Note: the PDK is modified. The flow below ran on IHP SG13G2 with a modified .lib file, in which the cells' delays, pin capacitances and power were randomly rescaled. The results are therefore not those of the original IHP SG13G2. The other PDK files (.lef, .gds, wire RC) are unchanged.

<file path="config.mk">
export PLATFORM = ihp-sg13g2
export DESIGN_NAME = tube_event_sequencer
export DESIGN_NICKNAME = d
export VERILOG_FILES = /design/src/rtl/tube_seq_pkg.sv /design/src/rtl/tube_hit_tdc.sv /design/src/rtl/tube_event_sequencer.sv
export SDC_FILE = /design/constraint.sdc
export NUM_CORES = 1
export LEC_CHECK = 0
export ABC_AREA = 0
export BUFFER_PORTS_ARGS = -buffer_cell sg13g2_buf_2
export CAP_MARGIN = 20
export CORE_UTILIZATION = 60
export CTS_BUF_LIST = sg13g2_buf_2 sg13g2_buf_4 sg13g2_buf_8
export DETAILED_ROUTE_END_ITERATION = 8
export LIB_FILES = /design/modified/sg13g2_stdcell_typ_1p20V_25C.lib
export PLACE_DENSITY_LB_ADDON = 0.3
export SLEW_MARGIN = 20
export SYNTH_ARGS = -nofsm -noshare
export SYNTH_HDL_FRONTEND = slang
export SYNTH_HIERARCHICAL = 1
export SYNTH_SLANG_ARGS = --single-unit
</file>
<file path="constraint.sdc">
create_clock -name clk50 -period 4.3 [get_ports clk50]
set_input_delay 0.215 -clock clk50 [delete_from_list [all_inputs] [get_ports clk50]]
set_output_delay 0.215 -clock clk50 [all_outputs]
set_load 0.1 [all_outputs]
</file>
<file path="src/rtl/tube_seq_pkg.sv">
// Shared types and constants for the drift-tube event readout sequencer.
// Contents: FSM state enum, trailer/header constants, "no hit" time helper,
// and the readout word width calculation.
package tube_seq_pkg;

  typedef enum logic [2:0] {
    S_IDLE    = 3'd0,
    S_HEADER  = 3'd1,
    S_CAPTURE = 3'd2,
    S_READOUT = 3'd3,
    S_TRAILER = 3'd4,
    S_DEAD    = 3'd5
  } seq_state_e;

  // Trailer is all ones at whatever the readout word width is; slice the low bits.
  localparam logic [255:0] TRAILER_WORD = '1;

  // Tag placed in the top byte of the optional per-event header word.
  localparam logic [7:0] HEADER_TAG = 8'hA5;

  // All-ones time value of width w (w in 1..31); reserved to mean "no hit".
  function automatic logic [31:0] no_hit(input int w);
    return ~(32'hFFFF_FFFF << w);
  endfunction

  function automatic int data_w(input int time_w, input int ch_id_w);
    return time_w + ch_id_w;
  endfunction

endpackage

</file>
<file path="src/rtl/tube_hit_tdc.sv">
// Per-channel first-hit TDC: synchronises one async tube input, detects its
// rising edge and latches the shared window counter on the first edge while armed.
// Ports: clk50, rst_n (sync, active low), clr, arm, tcnt, tube (async), hit_time.
module tube_hit_tdc
  import tube_seq_pkg::*;
#(
  parameter int TIME_W = 8
) (
  input  logic              clk50,
  input  logic              rst_n,
  input  logic              clr,
  input  logic              arm,
  input  logic [TIME_W-1:0] tcnt,
  input  logic              tube,
  output logic [TIME_W-1:0] hit_time
);

  localparam logic [TIME_W-1:0] NO_HIT = TIME_W'(no_hit(TIME_W));

  logic              sync1_q, sync2_q, prev_q;
  logic [TIME_W-1:0] hit_q, hit_d;
  logic              rise;

  // Edge history runs continuously, so a tube already high when the window
  // opens produces no edge and records nothing.
  assign rise = sync2_q & ~prev_q;

  always_comb begin
    hit_d = hit_q;
    if (clr) begin
      hit_d = NO_HIT;
    end else if (arm && rise && (hit_q == NO_HIT)) begin
      hit_d = tcnt;
    end
  end

  always_ff @(posedge clk50) begin
    if (!rst_n) begin
      sync1_q <= 1'b0;
      sync2_q <= 1'b0;
      prev_q  <= 1'b0;
      hit_q   <= NO_HIT;
    end else begin
      sync1_q <= tube;
      sync2_q <= sync1_q;
      prev_q  <= sync2_q;
      hit_q   <= hit_d;
    end
  end

  assign hit_time = hit_q;

endmodule

</file>
<file path="src/rtl/tube_event_sequencer.sv">
// Drift-tube event readout sequencer: a synchronised coincidence edge opens a
// capture window, then one {time, ch_id} word per channel and an all-ones
// trailer are written to the readout FIFO, stalling while fifo_full is high.
// Ports: clk50, rst_n (sync, active low), scin_coin, tube_in[NUM_CH] (async in);
//        fifo_din, fifo_wr_en (registered), busy, missed_trig (sticky), evt_count.
// Optional: define EVT_HEADER_EN to emit an {A5, evt_count[7:0]} header word
// before each event's capture window.
module tube_event_sequencer
  import tube_seq_pkg::*;
#(
  parameter int NUM_CH      = 32,
  parameter int TIME_W      = 8,
  parameter int CH_ID_W     = 8,
  parameter int WINDOW      = 254,
  parameter int DEAD_CYCLES = 11,
  localparam int DATA_W     = data_w(TIME_W, CH_ID_W)
) (
  input  logic              clk50,
  input  logic              rst_n,
  input  logic              scin_coin,
  input  logic [NUM_CH-1:0] tube_in,
  output logic [DATA_W-1:0] fifo_din,
  output logic              fifo_wr_en,
  input  logic              fifo_full,
  output logic              busy,
  output logic              missed_trig,
  output logic [15:0]       evt_count
);

  localparam int IDX_W  = (NUM_CH > 1) ? $clog2(NUM_CH) : 1;
  localparam int DCNT_W = (DEAD_CYCLES > 1) ? $clog2(DEAD_CYCLES) : 1;

  seq_state_e        state_q, state_d;
  logic [TIME_W-1:0] tcnt_q, tcnt_d;
  logic [IDX_W-1:0]  idx_q, idx_d;
  logic [DCNT_W-1:0] dcnt_q, dcnt_d;
  logic [DATA_W-1:0] din_q, din_d;
  logic              wr_q, wr_d;
  logic              missed_q, missed_d;
  logic [15:0]       evt_q, evt_d;

  logic trig_s1_q, trig_s2_q, trig_prev_q;
  logic trig_rise;

  logic [TIME_W-1:0] hit_time [NUM_CH];
  logic              tdc_clr, tdc_arm;

  assign trig_rise = trig_s2_q & ~trig_prev_q;
  assign tdc_clr   = (state_q == S_DEAD);
  assign tdc_arm   = (state_q == S_CAPTURE);

  for (genvar g = 0; g < NUM_CH; g++) begin : g_tdc
    tube_hit_tdc #(.TIME_W(TIME_W)) u_tdc (
      .clk50    (clk50),
      .rst_n    (rst_n),
      .clr      (tdc_clr),
      .arm      (tdc_arm),
      .tcnt     (tcnt_q),
      .tube     (tube_in[g]),
      .hit_time (hit_time[g])
    );
  end

`ifdef EVT_HEADER_EN
  logic [DATA_W-1:0] hdr_word;
  always_comb begin
    hdr_word                 = '0;
    hdr_word[DATA_W-1 -: 8]  = HEADER_TAG;
    hdr_word[7:0]            = evt_q[7:0];
  end
`endif

  always_comb begin
    state_d  = state_q;
    tcnt_d   = tcnt_q;
    idx_d    = idx_q;
    dcnt_d   = dcnt_q;
    din_d    = din_q;
    wr_d     = 1'b0;
    evt_d    = evt_q;
    // Any trigger edge outside IDLE is lost; remember that until reset.
    missed_d = missed_q | (trig_rise && (state_q != S_IDLE));

    case (state_q)
      S_IDLE: begin
        if (trig_rise) begin
`ifdef EVT_HEADER_EN
          state_d = S_HEADER;
`else
          state_d = S_CAPTURE;
          tcnt_d  = '0;
`endif
        end
      end
`ifdef EVT_HEADER_EN
      S_HEADER: begin
        if (!fifo_full) begin
          din_d   = hdr_word;
          wr_d    = 1'b1;
          state_d = S_CAPTURE;
          tcnt_d  = '0;
        end
      end
`endif
      S_CAPTURE: begin
        if (tcnt_q == TIME_W'(WINDOW - 1)) begin
          state_d = S_READOUT;
          idx_d   = '0;
        end else begin
          tcnt_d = tcnt_q + 1'b1;
        end
      end
      S_READOUT: begin
        if (!fifo_full) begin
          din_d = {hit_time[idx_q], CH_ID_W'(idx_q)};
          wr_d  = 1'b1;
          if (idx_q == IDX_W'(NUM_CH - 1)) begin
            state_d = S_TRAILER;
          end else begin
            idx_d = idx_q + 1'b1;
          end
        end
      end
      S_TRAILER: begin
        if (!fifo_full) begin
          din_d   = TRAILER_WORD[DATA_W-1:0];
          wr_d    = 1'b1;
          evt_d   = evt_q + 16'd1;
          state_d = S_DEAD;
          dcnt_d  = '0;
        end
      end
      S_DEAD: begin
        if (dcnt_q == DCNT_W'(DEAD_CYCLES - 1)) begin
          state_d = S_IDLE;
        end else begin
          dcnt_d = dcnt_q + 1'b1;
        end
      end
      default: begin
        state_d = S_IDLE;
      end
    endcase
  end

  always_ff @(posedge clk50) begin
    if (!rst_n) begin
      state_q     <= S_IDLE;
      tcnt_q      <= '0;
      idx_q       <= '0;
      dcnt_q      <= '0;
      din_q       <= '0;
      wr_q        <= 1'b0;
      missed_q    <= 1'b0;
      evt_q       <= '0;
      trig_s1_q   <= 1'b0;
      trig_s2_q   <= 1'b0;
      trig_prev_q <= 1'b0;
    end else begin
      state_q     <= state_d;
      tcnt_q      <= tcnt_d;
      idx_q       <= idx_d;
      dcnt_q      <= dcnt_d;
      din_q       <= din_d;
      wr_q        <= wr_d;
      missed_q    <= missed_d;
      evt_q       <= evt_d;
      trig_s1_q   <= scin_coin;
      trig_s2_q   <= trig_s1_q;
      trig_prev_q <= trig_s2_q;
    end
  end

  assign fifo_din    = din_q;
  assign fifo_wr_en  = wr_q;
  assign busy        = (state_q != S_IDLE);
  assign missed_trig = missed_q;
  assign evt_count   = evt_q;

endmodule

</file>
<file path="ihp-sg13g2_excerpts/config.mk">
# Excerpt of ihp-sg13g2/config.mk
# A value set with ?= is a default, which the design's own settings replace.
export DONT_USE_CELLS += \
sg13g2_lgcp_1 \
sg13g2_sighold \
sg13g2_slgcp_1 \
sg13g2_dfrbp_2
export MIN_ROUTING_LAYER    ?= Metal2
export MAX_ROUTING_LAYER    ?= Metal5
</file>
<file path="ihp-sg13g2_excerpts/tech.lef">
# Excerpt of ihp-sg13g2/lef/sg13g2_tech.lef
LAYER Metal2
  TYPE ROUTING ;
  DIRECTION VERTICAL ;
  PITCH 0.48 ;
  WIDTH 0.20 ;
END Metal2
LAYER Metal3
  TYPE ROUTING ;
  DIRECTION HORIZONTAL ;
  PITCH 0.42 ;
  WIDTH 0.20 ;
END Metal3
LAYER Metal4
  TYPE ROUTING ;
  DIRECTION VERTICAL ;
  PITCH 0.48 ;
  WIDTH 0.20 ;
END Metal4
LAYER Metal5
  TYPE ROUTING ;
  DIRECTION HORIZONTAL ;
  PITCH 0.42 ;
  WIDTH 0.20 ;
END Metal5
# Excerpt of ihp-sg13g2/lef/sg13g2_stdcell.lef
SITE CoreSite
  CLASS CORE ;
  SIZE 0.48 BY 3.78 ;
END CoreSite
</file>
<file path="ihp-sg13g2_excerpts/setRC.tcl">
# Excerpt of ihp-sg13g2/setRC.tcl
# kohm/um and pF/um, for estimates until the routed wires are extracted.
set_layer_rc -layer Metal2 -resistance 2.53519E-03 -capacitance 1.69121E-04
set_layer_rc -layer Metal3 -resistance 1.54329E-03 -capacitance 1.82832E-04
set_layer_rc -layer Metal4 -resistance 6.31424E-04 -capacitance 1.66454E-04
set_layer_rc -layer Metal5 -resistance 6.84051E-04 -capacitance 8.57431E-05
set_wire_rc -signal -resistance 2.07259E-03 -capacitance 1.73072E-04
set_wire_rc -clock -resistance 2.48603E-03 -capacitance 1.44812E-04
</file>
<file path="ihp-sg13g2_excerpts/modified/cells.lib">
/* modified .lib (not the original values) */
/* An excerpt, not the whole library; the values are the modified ones that the flow read. It holds,
   for a selection of cell families, the type with the most total area after synthesis of run 1. It
   also covers part of the worst setup path after layout of run 1. Delay tables are given for some
   arcs of that path, cut to the rows and columns near its slews and loads. Further tables are
   examples, with their first few index points only. Other cells, attributes and tables are omitted.
   */
/* /design/modified/sg13g2_stdcell_typ_1p20V_25C.lib (modified) */
library (sg13g2_stdcell_typ_1p20V_25C) {
  delay_model : table_lookup;
  capacitive_load_unit (1,pf);
  leakage_power_unit : "1pW";
  time_unit : "1ns";
  voltage_unit : "1V";
  nom_voltage : 1.2;
  power_lut_template (POWER_7x7ds1) {
    variable_1 : input_transition_time;
    variable_2 : total_output_net_capacitance;
  }
  lu_table_template (TIMING_DELAY_7x7ds1) {
    variable_1 : input_net_transition;
    variable_2 : total_output_net_capacitance;
  }
  power_lut_template (passive_POWER_7x1ds1) {
    variable_1 : input_transition_time;
  }
  cell (sg13g2_a21oi_1) {
    area : 9.072;
    cell_leakage_power : 123.635;
    pin (Y) {
      direction : "output";
      function : "!((A1*A2)+B1)";
      max_capacitance : 0.3;
      timing () {
        related_pin : "A1";
        timing_sense : negative_unate;
        timing_type : combinational;
        cell_rise (TIMING_DELAY_7x7ds1) {
          index_1 ("0.0186, 0.0966, 0.174");
          index_2 ("0.001, 0.0234, 0.039");
          values ( \
            "0.0351826, 0.134027, 0.201552", \
            "0.0544859, 0.158371, 0.226214", \
            "0.0650524, 0.178839, 0.247545" \
          );
        }
      }
    }
    pin (A1) {
      direction : "input";
      capacitance : 0.00409893;
    }
    pin (A2) {
      direction : "input";
      capacitance : 0.00414731;
    }
    pin (B1) {
      direction : "input";
      capacitance : 0.00391447;
    }
  }
  cell (sg13g2_and2_1) {
    area : 9.072;
    cell_leakage_power : 134.858;
    pin (X) {
      direction : "output";
      function : "(A*B)";
      max_capacitance : 0.3;
      timing () {
        related_pin : "A";
        timing_sense : positive_unate;
        timing_type : combinational;
        cell_rise (TIMING_DELAY_7x7ds1) {
          index_1 ("0.0186, 0.0966, 0.174");
          index_2 ("0.001, 0.0234");
          values ( \
            "0.0510491, 0.104013", \
            "0.0758351, 0.129549", \
            "0.0921005, 0.14645" \
          );
        }
      }
    }
    pin (A) {
      direction : "input";
      capacitance : 0.00305107;
    }
    pin (B) {
      direction : "input";
      capacitance : 0.00304334;
    }
  }
  cell (sg13g2_buf_1) {
    area : 7.2576;
    pin (X) {
      direction : "output";
      function : "A";
      max_capacitance : 0.3;
      timing () {
        related_pin : "A";
        timing_sense : positive_unate;
        timing_type : combinational;
        cell_rise (TIMING_DELAY_7x7ds1) {
          index_1 ("0.0186, 0.0966, 0.174, 0.3294");
          index_2 ("0.0234, 0.039, 0.0648, 0.108");
          values ( \
            "0.123387, 0.170013, 0.246976, 0.375537", \
            "0.159674, 0.206376, 0.283218, 0.411976", \
            "0.182734, 0.229347, 0.306319, 0.434904", \
            "0.216893, 0.263419, 0.340043, 0.468477" \
          );
        }
      }
    }
    pin (A) {
      direction : "input";
      capacitance : 0.0027387;
    }
  }
  cell (sg13g2_buf_4) {
    area : 14.5152;
    cell_leakage_power : 357.595;
    pin (X) {
      direction : "output";
      function : "A";
      max_capacitance : 1.2;
    }
    pin (A) {
      direction : "input";
      capacitance : 0.0044796;
    }
  }
  cell (sg13g2_dfrbpq_1) {
    area : 48.9888;
    cell_leakage_power : 362.466;
    pin (Q) {
      direction : "output";
      function : "IQ";
      max_capacitance : 0.3;
      timing () {
        related_pin : "CLK";
        timing_sense : non_unate;
        timing_type : rising_edge;
        cell_fall (TIMING_DELAY_7x7ds1) {
          index_1 ("0.0186, 0.0966, 0.174");
          index_2 ("0.0234, 0.039");
          values ( \
            "0.198662, 0.231544", \
            "0.23451, 0.267523", \
            "0.258502, 0.291478" \
          );
        }
      }
    }
    pin (CLK) {
      direction : "input";
      capacitance : 0.00310204;
      internal_power () {
        rise_power (passive_POWER_7x1ds1) {
          index_1 ("0.0186, 0.0966");
          values ( \
            "0.0118201, 0.0114067" \
          );
        }
      }
    }
    pin (D) {
      direction : "input";
      capacitance : 0.00158997;
    }
    pin (RESET_B) {
      direction : "input";
      capacitance : 0.00569706;
    }
    ff (IQ,IQN) {
      clear : "RESET_B'";
      clocked_on : "CLK";
      next_state : "D";
    }
  }
  cell (sg13g2_inv_1) {
    area : 5.4432;
    cell_leakage_power : 54.8128;
    pin (Y) {
      direction : "output";
      function : "!(A)";
      max_capacitance : 0.3;
      timing () {
        related_pin : "A";
        timing_sense : negative_unate;
        timing_type : combinational;
        cell_rise (TIMING_DELAY_7x7ds1) {
          index_1 ("0.0186, 0.0966, 0.174");
          index_2 ("0.039, 0.0648, 0.108");
          values ( \
            "0.14992, 0.233433, 0.373119", \
            "0.20164, 0.285423, 0.425234", \
            "0.247147, 0.334565, 0.47485" \
          );
        }
      }
    }
    pin (A) {
      direction : "input";
      capacitance : 0.00387106;
    }
  }
  cell (sg13g2_mux4_1) {
    area : 38.1024;
    cell_leakage_power : 576.569;
    pin (X) {
      direction : "output";
      function : "(A0*(!S0*!S1))+(A1*(S0*!S1))+(A2*(!S0*S1))+(A3*(S0*S1))";
      max_capacitance : 0.3;
      timing () {
        related_pin : "A0";
        timing_sense : positive_unate;
        timing_type : combinational;
        cell_rise (TIMING_DELAY_7x7ds1) {
          index_1 ("0.0186, 0.0966, 0.174");
          index_2 ("0.001, 0.0234");
          values ( \
            "0.162242, 0.256267", \
            "0.201126, 0.29531", \
            "0.233644, 0.328946" \
          );
        }
      }
      internal_power () {
        related_pin : "S1";
        rise_power (POWER_7x7ds1) {
          index_1 ("0.0186, 0.0966, 0.174");
          index_2 ("0.001, 0.0234");
          values ( \
            "0.00684155, 0.00711682", \
            "0.00711148, 0.00744489", \
            "0.00736167, 0.00761385" \
          );
        }
      }
    }
    pin (A0) {
      direction : "input";
      capacitance : 0.00331106;
    }
    pin (A1) {
      direction : "input";
      capacitance : 0.00328409;
    }
    pin (A2) {
      direction : "input";
      capacitance : 0.00330945;
    }
    pin (A3) {
      direction : "input";
      capacitance : 0.00338294;
    }
    pin (S0) {
      direction : "input";
      capacitance : 0.00981605;
    }
    pin (S1) {
      direction : "input";
      capacitance : 0.00597148;
    }
  }
  cell (sg13g2_nand4_1) {
    area : 10.8864;
    cell_leakage_power : 52.1959;
    pin (Y) {
      direction : "output";
      function : "!(A*B*C*D)";
      max_capacitance : 0.3;
      timing () {
        related_pin : "D";
        timing_sense : negative_unate;
        timing_type : combinational;
        cell_fall (TIMING_DELAY_7x7ds1) {
          index_1 ("0.174, 0.3294");
          index_2 ("0.0234, 0.039");
          values ( \
            "0.250749, 0.349507", \
            "0.283212, 0.384454" \
          );
        }
      }
    }
    pin (A) {
      direction : "input";
      capacitance : 0.00364621;
    }
    pin (B) {
      direction : "input";
      capacitance : 0.00382313;
    }
    pin (C) {
      direction : "input";
      capacitance : 0.00384692;
    }
    pin (D) {
      direction : "input";
      capacitance : 0.00380916;
    }
  }
  cell (sg13g2_nor3_1) {
    area : 9.072;
    pin (Y) {
      direction : "output";
      function : "!(A+B+C)";
      max_capacitance : 0.3;
      timing () {
        related_pin : "C";
        timing_sense : negative_unate;
        timing_type : combinational;
        cell_rise (TIMING_DELAY_7x7ds1) {
          index_1 ("0.0966, 0.174, 0.3294");
          index_2 ("0.001, 0.0234");
          values ( \
            "0.0775302, 0.27676", \
            "0.0935058, 0.306178", \
            "0.115847, 0.364197" \
          );
        }
      }
    }
    pin (A) {
      direction : "input";
      capacitance : 0.00436592;
    }
    pin (B) {
      direction : "input";
      capacitance : 0.00438228;
    }
    pin (C) {
      direction : "input";
      capacitance : 0.0042032;
    }
  }
  cell (sg13g2_nor4_1) {
    area : 10.8864;
    cell_leakage_power : 78.8118;
    pin (Y) {
      direction : "output";
      function : "!(A+B+C+D)";
      max_capacitance : 0.3;
    }
    pin (A) {
      direction : "input";
      capacitance : 0.00433079;
    }
    pin (B) {
      direction : "input";
      capacitance : 0.00435435;
    }
    pin (C) {
      direction : "input";
      capacitance : 0.00430988;
    }
    pin (D) {
      direction : "input";
      capacitance : 0.00410726;
    }
  }
  cell (sg13g2_o21ai_1) {
    area : 9.072;
    cell_leakage_power : 78.5168;
    pin (Y) {
      direction : "output";
      function : "!((A1+A2)*B1)";
      max_capacitance : 0.3;
      timing () {
        related_pin : "A2";
        timing_sense : negative_unate;
        timing_type : combinational;
        cell_fall (TIMING_DELAY_7x7ds1) {
          index_1 ("0.174, 0.3294, 0.6408");
          index_2 ("0.001, 0.0234");
          values ( \
            "0.0594643, 0.156145", \
            "0.0713384, 0.192925", \
            "0.083665, 0.2484" \
          );
        }
      }
      internal_power () {
        related_pin : "B1";
        rise_power (POWER_7x7ds1) {
          index_1 ("0.0186, 0.0966");
          index_2 ("0.001, 0.0234, 0.039");
          values ( \
            "0.00108747, 0.00141724, 0.00141235", \
            "0.000988987, 0.00126568, 0.00129071" \
          );
        }
      }
    }
    pin (A1) {
      direction : "input";
      capacitance : 0.00414701;
    }
    pin (A2) {
      direction : "input";
      capacitance : 0.00410894;
    }
    pin (B1) {
      direction : "input";
      capacitance : 0.00394784;
    }
  }
  cell (sg13g2_or3_1) {
    area : 12.7008;
    cell_leakage_power : 141.431;
    pin (X) {
      direction : "output";
      function : "(A+B+C)";
      max_capacitance : 0.3;
      timing () {
        related_pin : "A";
        timing_sense : positive_unate;
        timing_type : combinational;
        cell_rise (TIMING_DELAY_7x7ds1) {
          index_1 ("0.0186, 0.0966");
          index_2 ("0.001, 0.0234");
          values ( \
            "0.0613286, 0.125587", \
            "0.10017, 0.164803" \
          );
        }
      }
    }
    pin (A) {
      direction : "input";
      capacitance : 0.00285365;
    }
    pin (B) {
      direction : "input";
      capacitance : 0.00278039;
    }
    pin (C) {
      direction : "input";
      capacitance : 0.00264339;
    }
  }
  cell (sg13g2_tiehi) {
    area : 7.2576;
    cell_leakage_power : 70.8406;
    pin (L_HI) {
      direction : "output";
      function : "1";
    }
  }
  cell (sg13g2_xnor2_1) {
    area : 14.5152;
    cell_leakage_power : 130.494;
    pin (Y) {
      direction : "output";
      function : "!(A^B)";
      max_capacitance : 0.3;
      timing () {
        related_pin : "A";
        timing_sense : non_unate;
        timing_type : combinational;
        cell_rise (TIMING_DELAY_7x7ds1) {
          index_1 ("0.0186, 0.0966");
          index_2 ("0.001, 0.0234, 0.039");
          values ( \
            "0.0467806, 0.160317, 0.237658", \
            "0.0704665, 0.187981, 0.265636" \
          );
        }
      }
    }
    pin (A) {
      direction : "input";
      capacitance : 0.00607153;
    }
    pin (B) {
      direction : "input";
      capacitance : 0.00549537;
    }
  }
}
</file>
(results with the modified .lib)
; ---- Use of the excerpt's cells after synthesis of run 1
[synth_cells_by_type]
columns = cell, count, area_um2
row1 = dfrbpq_1, 407, 19938.4
row2 = o21ai_1, 262, 2376.9
row3 = mux4_1, 53, 2019.4
row4 = nand4_1, 165, 1796.3
row5 = inv_1, 304, 1654.7
row6 = nor4_1, 99, 1077.8
row7 = and2_1, 111, 1007.0
row8 = nor3_1, 90, 816.5
row9 = a21oi_1, 66, 598.8
row10 = tiehi, 33, 239.5
row11 = xnor2_1, 13, 188.7
row12 = buf_4, 10, 145.2
row13 = or3_1, 11, 139.7
row14 = buf_1, 18, 130.6
row15 = types not in the excerpt (21), 444, 4432.3
row16 = total, 2086, 36561.7

; ---- Cell delays on the worst setup path of the routed design of run 1
; Extracted parasitics: loads include the wires, and delays are computed at the effective capacitance, not at the whole load.
[layout_launch]
path_type = reg-to-reg
launch_clock_arrival_ns = 0.3494
[layout_path_arcs]
columns = cell, pins, edge_in_out, wire_delay_in_ns, input_transition_ns, fanout, load_pF, cell_delay_ns
row1 = dfrbpq_1, CLK->Q, rise->fall, 0.0000, 0.0350, 6, 0.0339, 0.2280
row2 = nor2_1, A->Y, fall->rise, 0.0004, 0.1039, 3, 0.0171, 0.1622
row3 = nand2_1, B->Y, rise->fall, 0.0001, 0.1543, 4, 0.0237, 0.1515
row4 = inv_1, A->Y, fall->rise, 0.0004, 0.1266, 8, 0.0580, 0.2810
row5 = buf_1, A->X, rise->rise, 0.0003, 0.2844, 7, 0.0527, 0.2934
row6 = buf_1, A->X, rise->rise, 0.0006, 0.2351, 6, 0.0340, 0.2274
row7 = buf_1, A->X, rise->rise, 0.0004, 0.1548, 6, 0.0306, 0.1983
row8 = buf_1, A->X, rise->rise, 0.0002, 0.1399, 8, 0.0442, 0.2343
row9 = nand4_1, D->Y, rise->fall, 0.0007, 0.1983, 5, 0.0312, 0.3047
row10 = nor3_1, C->Y, fall->rise, 0.0002, 0.2913, 1, 0.0107, 0.2144
row11 = o21ai_1, A2->Y, rise->fall, 0.0002, 0.1937, 1, 0.0038, 0.0736
[layout_capture]
arrival_ns = 2.7219
t_required_ns = 4.5371
path_slack_ns = 1.8152

(results with the modified .lib)
==> impl_metrics.json, run 1 <==
{
  "tightest_slew_ns": 0.520,
  "wl_metal3_microns": 30700,
  "path_cells": "nor2_1 -> nand2_1 -> inv_1 -> buf_1 -> buf_1 -> buf_1 -> buf_1 -> nand4_1 -> nor3_1 -> o21ai_1",
  "multi_input_area_sq_um": 14200,
  "ir_drop_mv": 4.46,
  "cts.path.max_buffers": 3,
  "dp_cells": 2652,
  "ys_ff_latch": 407,
  "crit_arrival_ns": 2.72,
  "die_w_microns": 282,
  "die_y_microns": 282,
  "antenna_found_initial": 0,
  "worstHoldPathType": "in2reg",
  "drv_cap": 0,
  "setup_viol": 0,
  "dpl_cell_area_sq_um": 40600,
  "synth_cell_types": 35,
  "register_area_sq_um": 19900,
  "grt_pass1_wl_microns": 112000,
  "grt_pass1_vias": 16383,
  "post-route-drc-count": 0,
  "setup_tns_ns": 0,
  "die_area_sq_um": 79400,
  "fmax_mhz": 402,
  "worstSetupPathType": "reg2reg",
  "r2r_slack_ns": 1.82,
  "critPathSlowestCell": "nand4_1",
  "numCtsBuffers": 60,
  "area_delta_synth_final_pct": 16.8,
  "clkSinkCount": 407,
  "dr.pass1.iters": 5,
  "wl_metal4_microns": 4530,
  "htreeDepth": 3,
  "pre_cts_ws_ns": 1.92,
  "vias_per_cell": 6.16,
  "stdcell_count": 2751,
  "slew_headroom_pct": 79.3,
  "routed_wirelength_microns": 72100,
  "grtUsageTotal_pct": 11.7,
  "avgSynthCellArea_sq_um": 17.5,
  "hold_violations": 0,
  "yosysWarnings": 35,
  "wl_metal2_microns": 36900,
  "synth_cells": 2086,
  "syn-cell-area_sq_um": 36600,
  "p_leak_nw": 1390,
  "grt_max_degree": 9,
  "rsz0062_at_grt": "no",
  "tapcell.inserted": 0,
  "dr_total_vias": 16940,
  "core.rowCount": 64,
  "ios": 71,
  "port_buffers": 70,
  "finClkSkew_ns": 0.00751,
  "required_ns": 4.54,
  "dp_hpwl_microns": 55600,
  "drtIter0Drc": 1255,
  "core-area_sq_um": 59600,
  "path_clk_slew_ns": 0.04,
  "cp-end-kind": "flop",
  "n_fill_cell": 2638,
  "status": "completed",
  "p_per_area_nw_per_um2": 176,
  "fin_ws_ns": 1.82,
  "drtAntennaViolNets": 0,
  "max_stage_delay_ns": 0.30,
  "start_kind": "flop",
  "worstPathMaxFanout": 8,
  "crit_top_cell": "buf_1",
  "fin_total_pwr_mw": 7.53,
  "cts-root-buf": "buf_8",
  "fin_nets": 2783,
  "grt_overflow_total": 0,
  "drv_fanout": 0,
  "post-route-period-util_pct": 57.8,
  "synth_seq_area_share_pct": 54.5,
  "drive_gt1_share_pct": 7.45,
  "fin_area_sq_um": 42700,
  "wire_per_inst_microns": 26.2,
  "cts_resized": 0,
  "drv_slew": 0,
  "insertion_delay_ns": 0.36,
  "n_antenna_cell": 0,
  "fin_crit_ns": 2.48,
  "initial_core_util_pct": 61.4,
  "cts_tree": "done",
  "globalplace.congestion": 0.506
}
==> final timing paths <==
path / start / end / cells after the start
worst min register to register: g_tdc[18].u_tdc/sync1_q / g_tdc[18].u_tdc/sync2_q / 1
worst min-delay path: rst_n / g_tdc[28].u_tdc/sync2_q / 2
worst max-delay path: state_q[2] / g_tdc[8].u_tdc/hit_time[6] / 10
worst max register to register: state_q[2] / g_tdc[8].u_tdc/hit_time[6] / 10
==> cell usage after synthesis <==
cell	number	area, sq um
a21o_1	2	25.4
a21oi_1	66	599
a221oi_1	4	58.1
a22oi_1	7	75.9
and2_1	111	1010
and3_1	32	406
and4_1	1	14.5
buf_1	18	131
buf_2	13	118
buf_4	10	145
buf_8	4	94.3
dfrbpq_1	407	19900
inv_1	304	1650
mux2_1	25	454
mux4_1	53	2020
nand2_1	159	1150
nand2_2	1	10.9
nand2b_1	11	99.8
nand2b_2	1	14.5
nand3_1	15	136
nand3b_1	4	50.8
nand4_1	165	1800
nor2_1	67	486
nor2b_1	12	109
nor2b_2	64	813
nor3_1	90	816
nor4_1	99	1080
nor4_2	2	43.5
o21ai_1	262	2380
or2_1	4	36.3
or3_1	11	140
or4_1	4	58.1
tiehi	33	240
xnor2_1	13	189
xor2_1	12	174
==> area by class of cell <==
type | instances | share of cell area [%]
tie cells | 407 | 6.91
repair buffers | 270 | 5.59
flip-flops and latches | 407 | 46.7
inverters | 304 | 3.87
clock buffers | 66 | 3.61
multi-input cells | 1297 | 33.3
==> kinds of logic (layout without fill, tap and decap cells) <==
kind of cell,after synthesis,in the layout,synth area share [%]
other cells,33,407,0.655
xor+xnor,25,25,0.993
flops,407,407,54.5
simple gates,853,853,22.6
mux,78,78,6.76
compound gates,341,341,8.57
buf+inv,349,640,5.86
==> routing by layer <==
layer   track usage [%]  part of all wire, %
Metal2             29.6                   51
Metal3             17.7                   43
Metal4            0.707                  6.3
Metal5                0                0.036
==> what timing repair did <==
action,CTS,global route
endpoints found under the hold margin,33,0
setup buffers,0,0
hold buffers,33,0
==> critical path, delay by kind of cell (launching register included) <==
kind / cells / cell delay (ns)
AND/OR/NAND/NOR: 4 / 0.82
buffers and inverters: 5 / 1.23
AO/OA/AOI/OAI: 1 / 0.07
flip-flops: 1 / 0.23
==> per-stage QoR <==
step           hold slack, ns  util (%)
5_1_grt                0.0608      71.7
2_1_floorplan           0.226         -
3_5_place_dp            0.229      68.2
4_1_cts                0.0665      71.7
3_3_place_gp            0.227      68.2
6_report               0.0934      71.7
==> where the power goes <==
group | internal (mW) | switching [mW]
Sequential | 5.19 | 0.0344
Clock | 0.980 | 0.996
Combinational | 0.107 | 0.216
Total | 6.28 | 1.25
==> flip-flops by register name (all words and copies together) (netlist names), 3 cells and up <==
signal	flops
g_tdc.u_tdc/hit_time	256
g_tdc.u_tdc/prev_q	32
g_tdc.u_tdc/sync1_q	32
g_tdc.u_tdc/sync2_q	32
evt_count	16
fifo_din	14
tcnt_q	8
idx_q	5
dcnt_q	4
state_q	3
==> cells in the final DEF (no fill, tap or decap), types with 12 or more instances in the layout <==
| master | count |
|---|---|
| nor2b_1 | 12 |
| a21oi_1 | 66 |
| dfrbpq_1 | 407 |
| inv_1 | 304 |
| nor3_1 | 90 |
| tiehi | 407 |
| and3_1 | 32 |
| nand4_1 | 165 |
| nor4_1 | 99 |
| nor2b_2 | 64 |
| o21ai_1 | 262 |
| dlygate4sd3_1 | 33 |
| xnor2_1 | 13 |
| buf_2 | 72 |
| nand3_1 | 15 |
| mux4_1 | 53 |
| xor2_1 | 12 |
| buf_1 | 166 |
| nand2_1 | 159 |
| and2_1 | 111 |
| buf_8 | 65 |
| nor2_1 | 67 |
| mux2_1 | 25 |
(Power assumes the default switching activity.)
==> run 2: changes to the inputs <==
--- a/config.mk
+++ b/config.mk
@@ -5,7 +5,7 @@
 export SDC_FILE = /design/constraint.sdc
 export NUM_CORES = 1
 export LEC_CHECK = 0
-export ABC_AREA = 0
+export ABC_AREA = 1
 export BUFFER_PORTS_ARGS = -buffer_cell sg13g2_buf_2
 export CAP_MARGIN = 20
 export CORE_UTILIZATION = 60
==> constraint.sdc (replaced) <==
create_clock -name clk50 -period 2.6 [get_ports clk50]
set_input_delay 0.13 -clock clk50 [delete_from_list [all_inputs] [get_ports clk50]]
set_output_delay 0.13 -clock clk50 [all_outputs]
set_load 0.1 [all_outputs]
(results with the modified .lib)
==> run 2 against run 1 <==
- routed wire length is 15% higher
- synthesized area grew 2.9%
- sequential share of layout area shrank 1.4 points
- die area up 2.5%
- clock skew about the same
- via count is 15% higher
- sequential power is 78% higher
- critical path type unchanged
==> impl_metrics.json, run 2 <==
{
  "core-area_sq_um": 61400,
  "ys_ff_latch": 407,
  "rsz0062_at_grt": "no",
  "setup_viol": 0,
  "vias_per_cell": 6.35,
  "p_per_area_nw_per_um2": 346,
  "path_clk_slew_ns": 0.04,
  "hold_violations": 0,
  "p_leak_nw": 1400,
  "syn-cell-area_sq_um": 37600,
  "required_ns": 2.82,
  "initial_core_util_pct": 61.2,
  "htreeDepth": 3,
  "routed_wirelength_microns": 83100,
  "crit_buf_inv": 2,
  "drive_gt1_share_pct": 12.5,
  "fin_total_pwr_mw": 15.2,
  "synth.most_common_cell": "nand2_1",
  "fin_nets": 3094,
  "n_antenna_cell": 0,
  "synth_cell_types": 31,
  "worstPathMaxFanout": 8,
  "post-route-drc-count": 0,
  "synth_top_area_cell": "dfrbpq_1",
  "clkSinkCount": 407,
  "post-cts-setup-buffers": 0,
  "cts_tree": "done",
  "n_fill_cell": 2835,
  "synth_ff_type": "dfrbpq_1",
  "globalplace.congestion": 0.525,
  "grt_overflow_total": 0,
  "cp-end-kind": "flop",
  "synth_cells": 2357,
  "die_w_microns": 285,
  "yosys-top-cells-count": "nand2_1, dfrbpq_1, nand3_1",
  "finClkSkew_ns": 0.00756,
  "grt_pass1_wl_microns": 128000,
  "tightest_slew_ns": 0.706,
  "start_kind": "flop",
  "dr.pass1.iters": 5,
  "ios": 71,
  "grt_max_degree": 9,
  "dr_total_vias": 19432,
  "critPathSlowestCell": "inv_1",
  "dp_hpwl_microns": 63800,
  "status": "completed",
  "critical-path-top-delay-family": "simple AND/OR/NAND/NOR gates",
  "area_delta_synth_final_pct": 17.0,
  "max_stage_delay_ns": 0.41,
  "antenna_found_initial": 0,
  "die_y_microns": 285,
  "tapcell.inserted": 0,
  "die_area_sq_um": 81500,
  "yosysTopAreaCellShare_pct": 53.0,
  "drtAntennaViolNets": 0,
  "cts.path.max_buffers": 3,
  "core.rowCount": 65,
  "fin_crit_ns": 2.03,
  "drv_slew": 0,
  "synth_seq_area_share_pct": 53.0,
  "final_core_util_pct": 71.6,
  "yosysWarnings": 35,
  "crit_arrival_ns": 2.25,
  "path_cells": "nor2_1 -> nand2_1 -> inv_1 -> buf_1 -> nand2_2 -> nor2_2 -> nand3_1 -> nand2_1 -> nand3_1",
  "layout_commonest_cell": "nand2_1",
  "numCtsBuffers": 60,
  "port_buffers": 70,
  "whs_ns": 0.105,
  "largest_reg_flops": 256,
  "grtUsageTotal_pct": 13.1,
  "grt_pass1_vias": 18426,
  "slew_headroom_pct": 71.9,
  "wire_per_inst_microns": 27.1,
  "insertion_delay_ns": 0.36,
  "cts_resized": 0,
  "drtIter0Drc": 1836,
  "cts-root-buf": "buf_8",
  "final_cell_mix": "nand2_1, dfrbpq_1, tiehi",
  "avgSynthCellArea_sq_um": 16.0,
  "post-route-period-util_pct": 78.1,
  "drv_fanout": 0,
  "setup_tns_ns": 0,
  "worstHoldPathType": "in2reg",
  "drv_cap": 0,
  "ctsHoldBuffers": 34,
  "fmax_mhz": 492,
  "ir_drop_mv": 9.41,
  "worstSetupPathType": "reg2reg",
  "synth_area_leaders": "dfrbpq_1, nand3_1, nand2_1"
}
run 2: cell types whose count changed in the layout (fill, tap and decap cells not counted), moves of 30 or more:
cell      previous run  this run
and3_1              32         2
nand2_2              1       128
mux4_1              53         0
nor4_1              99        14
inv_1              304        59
nand4_1            165       268
buf_1              166       231
nand2b_1            11        49
nand3_1             15       353
o21ai_1            262        74
nor3_1              90        33
nor2b_2             64         3
nand2_1            159       423
nor2_2               0       102
run 2: layer usage:
metal	routed length, microns	up-vias	share of wire, %	GRT usage (%)
Metal4	7880	32	9.5	1.43
Metal5	285	-	0.34	0
Metal3	34600	1096	42	19.8
Metal2	40300	8753	48	32.6
Metal1	-	9551	-	-
run 2: kinds of logic (layout without fill, tap and decap cells):
kind of cell / Yosys count / in the layout / share of synthesized area [%]
AOI/OAI and AO/OA: 185 / 185 / 4.63
other: 33 / 407 / 0.637
xor gates and xnor gates: 1 / 1 / 0.0386
DFF: 407 / 407 / 53.0
and+or+nand+nor: 1591 / 1591 / 38.6
buffers and inverters: 140 / 471 / 3.09
run 2: area by class of cell:
class                           instances  area [sq um]  area share (%)
Timing Repair Buffer                  342          2930            6.66
Inverter                               63           354           0.804
Clock buffer                           66          1540            3.51
Multi-Input combinational cell       1777         16300            37.0
Sequential cell                       407         19900            45.3
Tie cell                              407          2950            6.71
run 2: power by group:
| group | internal [mW] | switching (mW) |
|---|---|---|
| Clock | 1.62 | 1.68 |
| Sequential | 9.02 | 0.287 |
| Combinational | 0.651 | 1.98 |
run 2: worst paths after layout:
| check | from | end | slack, ns | cells past startpoint |
|---|---|---|---|---|
| max | state_q[2] | g_tdc[7].u_tdc/hit_time[6] | 0.57 | 9 |
| min | fifo_full | state_q[1] | 0.10 | 4 |
| max reg2reg | state_q[2] | g_tdc[7].u_tdc/hit_time[6] | 0.57 | 9 |
| min reg2reg | g_tdc[0].u_tdc/sync1_q | g_tdc[0].u_tdc/sync2_q | 0.23 | 1 |
run 2: stage by stage:
stage	worst slack, ns	instance area (sq um)	cells
floorplan	0.310	40300	2731
global placement	0.670	41900	2962
detailed placement	0.547	41900	2962
CTS	0.505	44000	3062
global route	0.312	44000	3062
finish	0.569	44000	3062
run 2: worst reg2reg max path: cells and delay by family, from the launching register on:
family        cells  stage delay [ns]
buf+inv           2             0.74
flops             1             0.20
simple gates      7             0.97
==> run 3: changes to the inputs <==
==> constraint.sdc (replaced) <==
create_clock -name clk50 -period 2.04 [get_ports clk50]
set_input_delay 0.102 -clock clk50 [delete_from_list [all_inputs] [get_ports clk50]]
set_output_delay 0.102 -clock clk50 [all_outputs]
set_load 0.1 [all_outputs]
(results with the modified .lib)
==> run 3 against run 2 <==
- critical path depth unchanged
- worst hold slack worse by 0.053 ns
- routed wire length up 0.36%
- final area up 0.42%
- register-to-register slack worse by 0.29 ns
- utilization up 0.30 points
- critical path type unchanged
==> impl_metrics.json, run 3 (synthesis results as in run 2) <==
{
  "start_kind": "flop",
  "tapcell.inserted": 0,
  "comb_power_share_pct": 17.5,
  "post-route-period-util_pct": 86.1,
  "wl_metal2_microns": 41600,
  "routed_wirelength_microns": 83400,
  "drtIter0Drc": 1652,
  "multi_input_area_sq_um": 16300,
  "clkSinkCount": 407,
  "slew_headroom_pct": 83.4,
  "wl_metal4_microns": 7020,
  "dr.pass1.iters": 5,
  "drtAntennaViolNets": 0,
  "die_w_microns": 285,
  "fin_crit_ns": 1.76,
  "fin_total_pwr_mw": 19.5,
  "wl_metal3_microns": 34500,
  "setup_tns_ns": 0,
  "hold_violations": 0,
  "cts.path.max_buffers": 3,
  "setup_viol": 0,
  "port_buffers": 70,
  "grt_pass1_wl_microns": 129000,
  "p_per_area_nw_per_um2": 441,
  "final_cell_mix": "nand2_1, dfrbpq_1, tiehi",
  "holdPathEnd": "fifo_din[0]",
  "cp-end-kind": "flop",
  "worstPathMaxFanout": 7,
  "grt_overflow_total": 0,
  "r2r-end": "idx_q[0]",
  "cts_tree": "done",
  "clockPowerShare_pct": 21.6,
  "min_path_cells": 4,
  "required_ns": 2.24,
  "p_leak_nw": 1390,
  "wire_per_inst_microns": 27.2,
  "n_fill_cell": 2811,
  "rr_worst_depth": 9,
  "fmax_mhz": 569,
  "die_y_microns": 285,
  "drv_cap": 0,
  "largest_reg_flops": 256,
  "drv_slew": 0,
  "core-area_sq_um": 61400,
  "worstSetupPathType": "reg2reg",
  "initial_core_util_pct": 61.2,
  "insertion_delay_ns": 0.36,
  "drv_fanout": 0,
  "dp_hpwl_microns": 63500,
  "crit_arrival_ns": 1.96,
  "grt_max_degree": 9,
  "worstHoldPathType": "in2reg",
  "worstHoldStart": "fifo_full",
  "ios": 71,
  "vias_per_cell": 6.33,
  "post-route-drc-count": 0,
  "fin_nets": 3102,
  "rsz0062_at_grt": "no",
  "tightest_slew_ns": 0.416,
  "globalplace.congestion": 0.531,
  "finClkSkew_ns": 0.0116,
  "drive_gt1_share_pct": 13.3,
  "register_area_sq_um": 19900,
  "area_delta_synth_final_pct": 17.4,
  "n_antenna_cell": 0,
  "cts-root-buf": "buf_8",
  "power_frac_seq_pct": 60.8,
  "grtUsageTotal_pct": 13.3,
  "power.switching_mw": 5.08,
  "switching_share_pct": 26.0,
  "ir_drop_mv": 11.5,
  "core.rowCount": 65,
  "status": "completed",
  "r2r_start": "state_q[1]",
  "antenna_found_initial": 0,
  "die_area_sq_um": 81500,
  "routed.top_layer": "Metal5",
  "htreeDepth": 3,
  "layout_commonest_cell": "nand2_1",
  "path_clk_slew_ns": 0.04,
  "dr_total_vias": 19430,
  "intPower_mw": 14.4,
  "numCtsBuffers": 60,
  "grt_pass1_vias": 18890,
  "r2r_slack_ns": 0.28
}
==> run 3: per-stage QoR <==
stage	setup WS, ns	instances	hold WS (ns)	instance area (sq um)	util [%]
finish	0.284	3070	0.0516	44200	71.9
global route	0.122	3070	0.0440	44200	71.9
CTS	0.129	3070	0.0174	44200	71.9
detailed placement	0.168	2968	0.229	42100	68.4
global placement	0.245	2968	0.227	42100	68.4
floorplan	0.0235	2731	0.175	40300	-
==> run 3: layout make-up <==
cell class | count | area share, %
Clock buffer | 66 | 3.49
Timing Repair Buffer | 350 | 7.03
Sequential cell | 407 | 45.1
Multi-Input combinational cell | 1777 | 36.9
Inverter | 63 | 0.805
Tie cell | 407 | 6.69
==> run 3: layer usage <==
layer	track usage, %	vias to the layer above
Metal1	-	9596
Metal2	33.8	8819
Metal3	19.7	994
Metal5	0	-
Metal4	1.18	21
==> run 3: power groups by stage <==
stage	Clock [mW]	Sequential [mW]	Combinational [mW]
2_1_floorplan	0	12.1	2.08
3_3_place_gp	0	12.0	3.16
3_5_place_dp	0	12.0	3.28
4_1_cts	4.23	11.9	3.33
5_1_grt	4.52	11.9	3.68
6_report	4.22	11.9	3.41
==> run 3: what timing repair did <==
action                     CTS  global route
hold buffers                36             0
gates resized for setup      0             1
setup buffers                0             0
setup endpoints to repair    0             2
hold endpoints to repair    33             0
==> run 3: how the worst max path moves through the flow <==
stage	startpoint	end	slack (ns)	depth (start not counted)
finish	state_q[1]	idx_q[0]	0.28	9
global route	state_q[1]	evt_count[15]	0.12	11
CTS	state_q[2]	g_tdc[23].u_tdc/hit_time[5]	0.13	9
detailed placement	state_q[2]	g_tdc[19].u_tdc/hit_time[5]	0.17	9
global placement	state_q[2]	g_tdc[19].u_tdc/hit_time[4]	0.24	9
floorplan	state_q[2]	g_tdc[11].u_tdc/hit_time[3]	0.02	9
==> run 3: critical path, stage by stage, from the launching register on <==
cell and delay, ns:
dfrbpq_1 0.22, inv_4 0.07, nand3_1 0.15, inv_1 0.25, nor2_1 0.13, nor2_2 0.11
inv_1 0.20, nor3_1 0.25, a21oi_1 0.07, nor2_1 0.17
